<file path="src/rtl/uart_tx_cfg.sv">
// rtl/uart_tx_cfg.sv - UART transmitter with configurable frame format and write FIFO
//
// Purpose: accepts words on a valid/ready write port into a small FIFO and
// serialises them as start / data (LSB first) / optional parity / stop bits.
//
// Ports:
//   clk        - clock, rising edge
//   rst        - asynchronous active-high reset
//   en         - transmit enable; gates only the start of new frames
//   s_valid    - write word offered
//   s_data     - word to transmit (DATA_BITS wide)
//   s_ready    - FIFO can accept a word
//   tx         - registered serial line, idle high
//   tx_busy    - high from first start-bit cycle through last stop-bit cycle
//   fifo_count - FIFO occupancy
module uart_tx_cfg #(
  parameter int CLK_HZ     = 100_000_000,
  parameter int BAUD       = 115200,
  parameter int DATA_BITS  = 8,
  parameter int PARITY     = 0,
  parameter int STOP_BITS  = 1,
  parameter int FIFO_DEPTH = 4
) (
  input  logic                         clk,
  input  logic                         rst,
  input  logic                         en,
  input  logic                         s_valid,
  input  logic [DATA_BITS-1:0]         s_data,
  output logic                         s_ready,
  output logic                         tx,
  output logic                         tx_busy,
  output logic [$clog2(FIFO_DEPTH):0]  fifo_count
);

  localparam int DIV   = CLK_HZ / BAUD;
  localparam int PW    = $clog2(FIFO_DEPTH);
  localparam int CW    = PW + 1;
  localparam int CNT_W = $clog2(STOP_BITS * DIV + 1);
  localparam int BW    = $clog2(DATA_BITS);

  localparam logic [CNT_W-1:0] BIT_END  = CNT_W'(DIV - 1);
  localparam logic [CNT_W-1:0] STOP_END = CNT_W'(STOP_BITS * DIV - 1);
  localparam logic [BW-1:0]    LAST_BIT = BW'(DATA_BITS - 1);
  localparam logic [CW-1:0]    FULL     = CW'(FIFO_DEPTH);

  typedef enum logic [2:0] {S_IDLE, S_START, S_DATA, S_PARITY, S_STOP} state_t;
  state_t state, state_n;

  logic [DATA_BITS-1:0] mem [FIFO_DEPTH];
  logic [PW-1:0]        wr_ptr, rd_ptr;
  logic [CNT_W-1:0]     baud_cnt;
  logic [BW-1:0]        bit_idx;
  logic [DATA_BITS-1:0] shreg;
  logic                 par_bit;
  logic                 wr, pop, bit_done, stop_done;
  logic                 tx_d;

  assign s_ready   = (fifo_count < FULL);
  assign wr        = s_valid & s_ready;
  assign pop       = (state == S_IDLE) & en & (fifo_count != '0);
  assign bit_done  = (baud_cnt == BIT_END);
  assign stop_done = (baud_cnt == STOP_END);

  // FIFO storage needs no reset: emptiness is defined by the pointers/count.
  always_ff @(posedge clk) begin
    if (wr) mem[wr_ptr] <= s_data;
  end

  always_ff @(posedge clk or posedge rst) begin
    if (rst) begin
      wr_ptr     <= '0;
      rd_ptr     <= '0;
      fifo_count <= '0;
    end else begin
      if (wr)  wr_ptr <= wr_ptr + PW'(1);
      if (pop) rd_ptr <= rd_ptr + PW'(1);
      case ({wr, pop})
        2'b10:   fifo_count <= fifo_count + CW'(1);
        2'b01:   fifo_count <= fifo_count - CW'(1);
        default: fifo_count <= fifo_count;
      endcase
    end
  end

  // State register
  always_ff @(posedge clk or posedge rst) begin
    if (rst) state <= S_IDLE;
    else     state <= state_n;
  end

  // Next-state logic
  always_comb begin
    state_n = state;
    case (state)
      S_IDLE:   if (pop) state_n = S_START;
      S_START:  if (bit_done) state_n = S_DATA;
      S_DATA:   if (bit_done && bit_idx == LAST_BIT)
                  state_n = (PARITY != 0) ? S_PARITY : S_STOP;
      S_PARITY: if (bit_done) state_n = S_STOP;
      S_STOP:   if (stop_done) state_n = S_IDLE;
      default:  state_n = S_IDLE;
    endcase
  end

  // Baud counter restarts with every frame and every bit; the stop phase is
  // timed as one long interval of STOP_BITS bit periods. Parity is captured
  // from the unshifted word at pop time.
  always_ff @(posedge clk or posedge rst) begin
    if (rst) begin
      baud_cnt <= '0;
      bit_idx  <= '0;
      shreg    <= '0;
      par_bit  <= 1'b0;
    end else if (pop) begin
      baud_cnt <= '0;
      bit_idx  <= '0;
      shreg    <= mem[rd_ptr];
      par_bit  <= (^mem[rd_ptr]) ^ (PARITY == 1);
    end else if (state != S_IDLE) begin
      if ((state == S_STOP) ? stop_done : bit_done) baud_cnt <= '0;
      else                                          baud_cnt <= baud_cnt + CNT_W'(1);
      if (state == S_DATA && bit_done) begin
        bit_idx <= bit_idx + BW'(1);
        shreg   <= shreg >> 1;
      end
    end
  end

  // Output logic: the value tx takes on the next cycle, so the line is
  // driven straight from a flop and changes exactly on bit boundaries.
  always_comb begin
    tx_d = tx;
    case (state)
      S_IDLE:   tx_d = pop ? 1'b0 : 1'b1;
      S_START:  if (bit_done) tx_d = shreg[0];
      S_DATA:   if (bit_done)
                  tx_d = (bit_idx == LAST_BIT) ? ((PARITY != 0) ? par_bit : 1'b1)
                                               : shreg[1];
      S_PARITY: if (bit_done) tx_d = 1'b1;
      default:  tx_d = 1'b1;
    endcase
  end

  always_ff @(posedge clk or posedge rst) begin
    if (rst) begin
      tx      <= 1'b1;
      tx_busy <= 1'b0;
    end else begin
      tx      <= tx_d;
      tx_busy <= (state_n != S_IDLE);
    end
  end

endmodule

</file>
<file path="config.mk">
export PLATFORM = asap7
export DESIGN_NAME = uart_tx_cfg
export DESIGN_NICKNAME = d
export VERILOG_FILES = /design/src/rtl/uart_tx_cfg.sv
export SDC_FILE = /design/constraint.sdc
export NUM_CORES = 1
export LEC_CHECK = 0
export ABC_AREA = 0
export BUFFER_PORTS_ARGS = -buffer_cell BUFx2_ASAP7_75t_R
export CORE_ASPECT_RATIO = 1.5
export CORE_MARGIN = 0.75
export CORE_UTILIZATION = 30
export CORNER = TC
export DETAILED_ROUTE_END_ITERATION = 10
export SYNTH_ARGS = -nofsm -noshare
export SYNTH_HDL_FRONTEND = slang
export SYNTH_SLANG_ARGS = --single-unit
</file>
<file path="constraint.sdc">
# times in ps, capacitances in fF
create_clock -name clk -period 630 [get_ports clk]
set_clock_uncertainty 20 [all_clocks]
set_input_delay 126 -clock clk [delete_from_list [all_inputs] [get_ports clk]]
set_output_delay 126 -clock clk [all_outputs]
set_load 1 [all_outputs]
</file>
==> summary.md, run 1 <==
| Metric | Value |
|---|---|
| Num CTS Buffers | `9` |
| First-pass GRT wire length | `between 1000 and 1500 um` |
| Post-Synthesis Cells | `347` |
| Routed WL | `764 um` |
| RSZ-0062 raised after global routing | `false` |
| Util after Layout | `0.348` |
| Pins Over Slew Limit | `0` |
| M4 Resource Use GR | `0.0141` |
| # nets final | `between 400 and 500` |
| Die Y | `about 17 um` |
| Critical Path Start Type | `flop` |
| CP arrival | `376 ps` |
| Post-CTS setup buffer count | `0` |
| Post-DP HPWL | `approximately 570 um` |
| Fin. Hold Viols | `0` |
| CTS max path bufs | `2` |
| Synth Cell Area | `between 40 and 50 um^2` |
| Largest net degree at the start of global routing | `33` |
| Commonest non-fill, non-tap cells in the layout | `INVx1, AO21x1, NOR2x1, DFFASRHQNx1, TIEHIx1` |
| Worst-margin pin slew | `around 250 ps` |
| # fillers | `746` |
| MaxCap Viol Count | `0` |
| Gr usage total | `0.0508` |
| Bufs and invs on worst path | `1` |
| FP Rows | `56` |
| GR M2 Demand/Resource | `0.0962` |
| RD Place Congestion | `between 0.5 and 0.6` |
| Ys Warns | `1` |
| Core Box Area | `roughly 160 um^2` |
| Final period util | `0.557` |
| Most Crowded Layer GR | `M3` |
| Antenna Diode Count | `0` |
| Pre-CTS setup slack | `roughly 270 ps` |
| PwrDens | `roughly 9100 nW/um^2` |
| Final TNS setup | `0 ps` |
| DRC violations left | `0` |
| Clock Sinks | `65` |
| P_leak | `38.7 nW` |
| Setup violators final | `0` |
| Initial Util | `0.306` |
| Crit path kind | `reg2reg` |
| Die width | `11.8 um` |
| Total grt overflow | `0` |
| Setup WS post-layout | `around 280 ps` |
| Synthesis-stage register bit count | `between 60 and 70` |
| Fin crit period | `approximately 350 ps` |
| Seq/Total Area, Yosys | `0.459` |
| H-tree depth | `3` |
| Area of the multi-input gates | `about 22 um^2` |
| Hold_ws | `40.0 ps` |
| Resize count post-CTS | `0` |
| Status | `complete, no violations` |
| Worst min-delay path class | `reg2reg` |
| FMAX | `2.85 GHz` |
| Initial DRC Count | `94` |
| Port buffer count | `17` |
| Worst vdd ir | `roughly 0.0018 V` |
| Vias in the first global route | `2888` |
| M3 Usage GRT | `0.112` |
| Critical path capture point type | `flop` |
| Max incr delay on CP | `162 ps` |
| Library cells used by synthesis | `37` |
| Worst skew pair latency | `about 63 ps` |
| Most common cell after layout, fill and taps aside | `INVx1` |
| Clock-pin slew on the worst setup and hold paths | `approximately 24 ps` |
| TritonCTS clock tree | `built` |
| Critical path's top delay family | `flip-flops` |
| Critical-path cell list | `INVx1 -> AO21x1 -> OR2x2 -> OA211x2 -> AOI221x1` |
| Slowest CP cell | `DFFASRHQNx1` |
| Antenna viol nets, final | `0` |
| Area after DPL | `slightly above 50 um^2` |
| Share of cells above drive strength 1 | `0.254` |
| Drt wl/cell | `between 1.5 and 2 um` |
| Synth-to-layout area growth | `13.4%` |
| Die area | `199 um^2` |
| Final non-filler cell area | `53.9 um^2` |
| Cts hold-fix bufs | `0` |
| I/O pin count | `18` |
| Drt first pass iters | `2` |
| FF+latch area | `approximately 22 um^2` |
| Post-synthesis average cell area | `approximately 0.14 um^2` |
| Slew HR | `0.217` |
| Crit path max fanout | `32` |
| Vias per cell | `around 5.9` |
| Critical Path RT | `656 ps` |
| Routed via count | `a little under 3000` |
| Clk root buf | `BUFx4` |
## final timing paths
path / from / endpoint / slack [ps] / depth (start not counted)
worst max register to register: rd_ptr[0] / shreg[0] / 279 / 5
worst min register to register: fifo_count[0] / fifo_count[2] / 40 / 1
worst max-delay path: rd_ptr[0] / shreg[0] / 279 / 5
worst min-delay path: fifo_count[0] / fifo_count[2] / 40 / 1
min in group asynchronous: rst / fifo_count[2] / 88 / 2
max in group asynchronous: rst / tx / 384 / 3
## cells in the mapped netlist (all sizes together)
library cell / count / share of area
AND2: 12 / 0.023
AND3: 7 / 0.013
AND4: 8 / 0.018
AO21: 43 / 0.079
AO221: 6 / 0.018
AO32: 4 / 0.0098
AOI21: 1 / 0.0025
AOI211: 1 / 0.0037
AOI221: 1 / 0.0043
BUF: 19 / 0.033
DFFASRHQN: 33 / 0.26
DFFHQN: 32 / 0.20
INV: 44 / 0.040
NAND2: 28 / 0.052
NAND3: 1 / 0.0034
NOR2: 34 / 0.064
NOR3: 1 / 0.0061
OA21: 18 / 0.039
OA211: 15 / 0.037
OAI21: 5 / 0.012
OAI22: 1 / 0.0031
OR2: 7 / 0.016
OR3: 9 / 0.017
OR4: 3 / 0.0064
OR5: 4 / 0.010
TIEHI: 1 / 0.00092
XNOR2: 6 / 0.020
XOR2: 3 / 0.010
## where the power goes
group	switching (mW)	leakage [nW]	internal (mW)
Combinational	0.0603	23.6	0.0946
Sequential	0.0513	12.7	0.189
Clock	0.0431	2.41	0.0537
Total	0.155	38.7	0.337
## layout make-up
type | instances | area share
clock buffers | 15 | 0.0343
clock inverters | 1 | 0.00135
inverters | 44 | 0.0357
multi-input cells | 218 | 0.412
flip-flops and latches | 65 | 0.405
well taps | 112 | 0.0606
tie cells | 33 | 0.0268
repair buffers | 18 | 0.0246
## cell families after synthesis
logic type	share of synthesized area
and+or+nand+nor	0.228
buffers and inverters	0.0730
xor gates and xnor gates	0.0304
DFF	0.459
AOI/OAI and AO/OA	0.209
other	0.000920
## sequential cells by signal, indices dropped and copies added, names as in the netlist
name,flops
fifo_count,3
rd_ptr,2
wr_ptr,2
mem,32
state,3
tx,1
tx_busy,1
shreg,8
bit_idx,3
baud_cnt,10
## per-stage QoR
| stage | total power, mW | std cells |
|---|---|---|
| 2_1_floorplan | 0.383 | 379 |
| 3_3_place_gp | 0.399 | 490 |
| 3_5_place_dp | 0.400 | 490 |
| 4_1_cts | 0.496 | 506 |
| 5_1_grt | 0.512 | 506 |
| 6_report | 0.492 | 506 |
## per-layer routing
| layer | routed length (um) | vias to the layer above |
|---|---|---|
| M7 | 0 | - |
| M6 | 0 | 0 |
| M5 | 27 | 0 |
| M4 | 32 | 23 |
| M3 | 424 | 87 |
| M2 | 279 | 1646 |
| M1 | - | 1216 |
(Power assumes the default switching activity.)
==> run 2, diff against run 1 <==
- clock period: 630 -> 330 ps (I/O delays scaled with it)
==> summary.md, run 2 (synthesis results as in run 1) <==
| Metric | Value |
|---|---|
| Antenna viol nets, final | `0 (unchanged)` |
| Die Y | `16.9 um (unchanged)` |
| Num CTS Buffers | `9 (unchanged)` |
| Total grt overflow | `0 (unchanged)` |
| Clock Sinks | `65 (unchanged)` |
| Fin crit period | `302 ps (-48.5 ps)` |
| Synth-to-layout area growth | `17.9%` |
| Failing checks | `negative hold slack` |
| Pins Over Slew Limit | `0 (unchanged)` |
| Initial DRC Count | `87 (-7.4%)` |
| Reg with most FFs | `mem` |
| DRC violations left | `0 (unchanged)` |
| Critical path capture point type | `flop` |
| I/O pin count | `18 (unchanged)` |
| Crit path kind | `reg2reg` |
| TritonCTS clock tree | `built` |
| Post-DP HPWL | `584 um (+3.1%)` |
| Fin. Hold Viols | `4 (+4)` |
| Share of cells above drive strength 1 | `0.276 (+0.0221)` |
| Drt wl/cell | `1.50 um (-0.53%)` |
| Vias per cell | `5.91 (+0.58%)` |
| PwrDens | `18500 nW/um^2 (+100%)` |
| Crit path max fanout | `5 (-84%)` |
| Setup violators final | `0 (unchanged)` |
| Drt first pass iters | `4 (+2)` |
| Routed via count | `3060 (+3.0%)` |
| Slew HR | `0.684 (+0.467)` |
| FMAX | `3.31 GHz (+16%)` |
| M3 Routed Length | `429 um (+1.2%)` |
| Worst-margin pin slew | `101 ps (-149 ps)` |
| CP arrival | `329 ps (-48 ps)` |
| Routed WL | `778 um (+1.8%)` |
| Worst min-delay path class | `in2async` |
| MaxCap Viol Count | `0 (unchanged)` |
| Most common cell after layout, fill and taps aside | `INVx1` |
| FP Rows | `56 (unchanged)` |
| Cts hold-fix bufs | `0 (unchanged)` |
| Worst vdd ir | `0.00395 V (+110%)` |
| Core Box Area | `155 um^2 (unchanged)` |
| P_leak | `42.8 nW (+11%)` |
| Worst skew pair latency | `64 ps (about the same)` |
| Post-CTS setup buffer count | `0 (unchanged)` |
| First-pass GRT wire length | `1330 um (+3.2%)` |
| RD Place Congestion | `0.598 (+15%)` |
| CTS max path bufs | `2 (unchanged)` |
| Antenna Diode Count | `0 (unchanged)` |
| Clk root buf | `BUFx4` |
| Clock-pin slew on the worst setup and hold paths | `25 ps (about the same)` |
| Final TNS setup | `0 ps (unchanged)` |
| Largest net degree at the start of global routing | `30 (-9.1%)` |
| Critical Path Start Type | `flop` |
| WL M4 | `31 um (-3.1%)` |
| Final period util | `0.916 (+0.359)` |
| H-tree depth | `3 (unchanged)` |
| Resize count post-CTS | `0 (unchanged)` |
| Vias in the first global route | `2986 (+3.4%)` |
| # nets final | `413 (+3.0%)` |
| RSZ-0062 raised after global routing | `false` |
| Largest registers | `mem: 32 flops, baud_cnt: 10 flops, shreg: 8 flops` |
| Gr usage total | `0.0520 (+0.00125)` |
| Max reg flops | `32 (unchanged)` |
| Die area | `199 um^2 (unchanged)` |
| Commonest non-fill, non-tap cells in the layout | `INVx1, AO21x1, NOR2x1, DFFASRHQNx1, TIEHIx1` |
| M2 wire length | `287 um (+2.9%)` |
| Die width | `11.8 um (unchanged)` |
| Util after Layout | `0.361 (+0.0138)` |
| Hold_ws | `-1.33 ps (-41.3 ps)` |
| Port buffer count | `17 (unchanged)` |
| Initial Util | `0.306 (unchanged)` |
| Critical Path RT | `356 ps (-299 ps)` |
| Status | `finished, violations left` |
-- run 2: area by class of cell --
type / instances / area (um^2)
fill: 751 / 99.1
multi-input combinational: 218 / 22.2
sequential: 65 / 21.8
tap: 112 / 3.27
clock buffer: 15 / 2.90
timing repair buffer: 30 / 2.38
inverter: 44 / 1.92
tie: 33 / 1.44
clock inverter: 1 / 0.117
-- run 2: worst max-delay path, stage by stage (launching register included) --
cell,delay [ps]
DFFASRHQNx1,74
OR2x6,36
OR5x1,50
OR5x1,50
XOR2x2,35
AND2x2,19
-- run 2: routing by layer --
metal / up-vias / part of all wire / global-route usage
M5: 0 / 0.037 / 0.0235
M7: - / 0 / 0
M3: 98 / 0.55 / 0.115
M2: 1695 / 0.37 / 0.102
M4: 27 / 0.040 / 0.0114
M6: 0 / 0 / 0
M1: 1240 / - / -
-- run 2: through the flow --
| stage | total power, mW | hold slack, ps | instance area [um^2] | cells | setup slack, ps |
|---|---|---|---|---|---|
| 6_report | 1.03 | -1.33 | 56.1 | 518 | 27.6 |
| 5_1_grt | 1.07 | 2.01 | 56.1 | 518 | 22.0 |
| 4_1_cts | 1.04 | 0.180 | 56.1 | 518 | 27.8 |
| 3_5_place_dp | 0.770 | 39.9 | 53.0 | 502 | 33.1 |
| 3_3_place_gp | 0.765 | 39.8 | 53.0 | 502 | 36.4 |
| 2_1_floorplan | 0.732 | 37.3 | 48.9 | 379 | 40.8 |
-- run 2: power by group --
group	switching, mW	internal [mW]
Clock	0.0932	0.182
Sequential	0.0782	0.360
Combinational	0.137	0.185
-- run 2: worst paths after layout --
path / start / endpoint / slack [ps] / cells after the start
min in group clk: s_data[7] / mem[0][7] / 6 / 2
max in group asynchronous: rst / shreg[6] / 200 / 3
hold reg to reg: baud_cnt[7] / baud_cnt[7] / 39 / 1
hold / removal: rst / baud_cnt[8] / -1 / 2
setup reg to reg: baud_cnt[5] / bit_idx[2] / 28 / 5
setup / recovery: baud_cnt[5] / bit_idx[2] / 28 / 5
==> run 3, diff against run 2 <==
- MAX_ROUTING_LAYER: not set -> M5
==> summary.md, run 3 (synthesis results as in run 1) <==
| Metric | Value |
|---|---|
| Status | `finished, violations left` |
| Failing checks | `negative hold slack` |
| Crit path kind | `reg2reg` |
| FMAX | `3.33 GHz (+0.73%)` |
| Reg with most FFs | `mem` |
| Drt wl/cell | `1.51 um (+0.26%)` |
| I/O pin count | `18 (unchanged)` |
| CTS max path bufs | `2 (unchanged)` |
| First-pass GRT wire length | `1320 um (-0.38%)` |
| Drt first pass iters | `4 (unchanged)` |
| Post-DP HPWL | `586 um (+0.39%)` |
| Slowest CP cell | `DFFASRHQNx1` |
| RD Place Congestion | `0.663 (+11%)` |
| Die Y | `16.9 um (unchanged)` |
| Worst min-delay path class | `in2async` |
| Share of cells above drive strength 1 | `0.276 (unchanged)` |
| Slew HR | `0.683 (-0.00124)` |
| Max incr delay on CP | `74 ps (about the same)` |
| Critical Path Start | `baud_cnt[5]` |
| P_leak | `41.7 nW (-2.5%)` |
| Util after Layout | `0.357 (-0.00404)` |
| Die area | `199 um^2 (unchanged)` |
| MaxCap Viol Count | `0 (unchanged)` |
| Vias per cell | `5.90 (-0.16%)` |
| Critical-path cell list | `OR2x6 -> OR5x2 -> OA21x2 -> AO21x1 -> AO32x1` |
| Finished Layout Cells | `518 (unchanged)` |
| # nets final | `413 (unchanged)` |
| Final TNS setup | `0 ps (unchanged)` |
| Core Box Area | `155 um^2 (unchanged)` |
| Clock-pin slew on the worst setup and hold paths | `25 ps (about the same)` |
| Num CTS Buffers | `9 (unchanged)` |
| Critical path's top delay family | `simple AND/OR/NAND/NOR gates` |
| Crit path max fanout | `8 (+3)` |
| Critical Path Start Type | `flop` |
| WP depth | `5 (unchanged)` |
| CP arrival | `339 ps (+10 ps)` |
| Setup violators final | `0 (unchanged)` |
| FP Rows | `56 (unchanged)` |
| Fin crit period | `300 ps (-2.18 ps)` |
| Worst skew pair latency | `63 ps (about the same)` |
| Critical Path RT | `369 ps (+12 ps)` |
| Final period util | `0.910 (-0.00660)` |
| Fin. Hold Viols | `1 (-3)` |
| Largest net degree at the start of global routing | `30 (unchanged)` |
| Area after DPL | `53.0 um^2 (unchanged)` |
| Worst-margin pin slew | `101 ps (+0.395 ps)` |
| Worst vdd ir | `0.00353 V (-11%)` |
| Routed via count | `3055 (-0.16%)` |
| Port buffer count | `17 (unchanged)` |
| Initial DRC Count | `67 (-23%)` |
| Total grt overflow | `0 (unchanged)` |
| Critical path capture point type | `flop` |
| Die width | `11.8 um (unchanged)` |
| RSZ-0062 raised after global routing | `false` |
| Clk root buf | `BUFx4` |
| Resize count post-CTS | `0 (unchanged)` |
| Commonest non-fill, non-tap cells in the layout | `INVx1, AO21x1, NOR2x1, DFFASRHQNx1, TIEHIx1` |
| H-tree depth | `3 (unchanged)` |
| Placed Instances | `502 (unchanged)` |
| Hold_ws | `-0.497 ps (+0.837 ps)` |
| Routed WL | `780 um (+0.26%)` |
| Synth-to-layout area growth | `16.6%` |
| Post-CTS setup buffer count | `0 (unchanged)` |
| Largest registers | `mem: 32 flops, baud_cnt: 10 flops, shreg: 8 flops` |
| Gr usage total | `0.0678 (+0.0158)` |
| DRC violations left | `0 (unchanged)` |
| Vias in the first global route | `2948 (-1.3%)` |
| Pins Over Slew Limit | `0 (unchanged)` |
| Bufs and invs on worst path | `0 (unchanged)` |
| Initial Util | `0.306 (unchanged)` |
| R2r worst-path depth | `5 (unchanged)` |
| Most common cell after layout, fill and taps aside | `INVx1` |
| Max reg flops | `32 (unchanged)` |
| Antenna Diode Count | `0 (unchanged)` |
| FF-to-FF Start | `baud_cnt[5]` |
| PwrDens | `17700 nW/um^2 (-3.9%)` |
| Final non-filler cell area | `55.4 um^2 (-1.1%)` |
| Antenna viol nets, final | `0 (unchanged)` |
| Clock Sinks | `65 (unchanged)` |
| Cts hold-fix bufs | `0 (unchanged)` |
| TritonCTS clock tree | `built` |
## run 3: cell types whose count changed in the layout (fill, tap and decap cells not counted), sizes merged
cell,previous run,this run
INV,45,47
BUF,45,43
## run 3: path summary, 6_finish.rpt
kind / end / slack [ps]
setup / recovery: baud_cnt[6] / 30
hold / removal: baud_cnt[8] / -0.5
setup reg to reg: baud_cnt[6] / 30
hold reg to reg: shreg[0] / 39
max in group asynchronous: shreg[3] / 200
min in group clk: mem[0][7] / 6
## run 3: cell type report
class                      count  area, um^2
clock inverter                 3       0.277
fill                         758        99.7
tie                           33        1.44
clock buffer                  13        2.11
inverter                      44        1.92
timing repair buffer          30        2.38
sequential                    65        21.8
multi-input combinational    218        22.2
tap                          112        3.27
## run 3: report_power, final
group	switching, mW	internal, mW	leakage (nW)
clock network	0.0920	0.132	3.28
registers	0.0779	0.360	12.7
logic	0.137	0.185	25.7
## run 3: worst reg2reg max path, stage delays in order (launching register included)
cell	delay, ps
DFFASRHQNx1	74
OR2x6	37
OR5x2	69
OA21x2	40
AO21x1	28
AO32x1	29
## run 3: metrics by stage
| stage | hold WS, ps | power (mW) | setup slack [ps] |
|---|---|---|---|
| 2_1_floorplan | 37.3 | 0.732 | 40.8 |
| 3_3_place_gp | 39.8 | 0.765 | 36.3 |
| 3_5_place_dp | 39.8 | 0.770 | 33.5 |
| 4_1_cts | 0.0383 | 0.990 | 31.6 |
| 5_1_grt | 1.48 | 1.02 | 25.3 |
| 6_report | -0.497 | 0.984 | 29.8 |
## run 3: per-layer routing
layer / part of all wire / wire length, um / track usage / vias up
M1: - / - / - / 1240
M2: 0.37 / 291 / 0.101 / 1684
M3: 0.55 / 430 / 0.115 / 104
M4: 0.032 / 25 / 0.0106 / 27
M5: 0.041 / 32 / 0.0258 / 0
M6: 0 / 0 / - / 0
M7: 0 / 0 / - / -
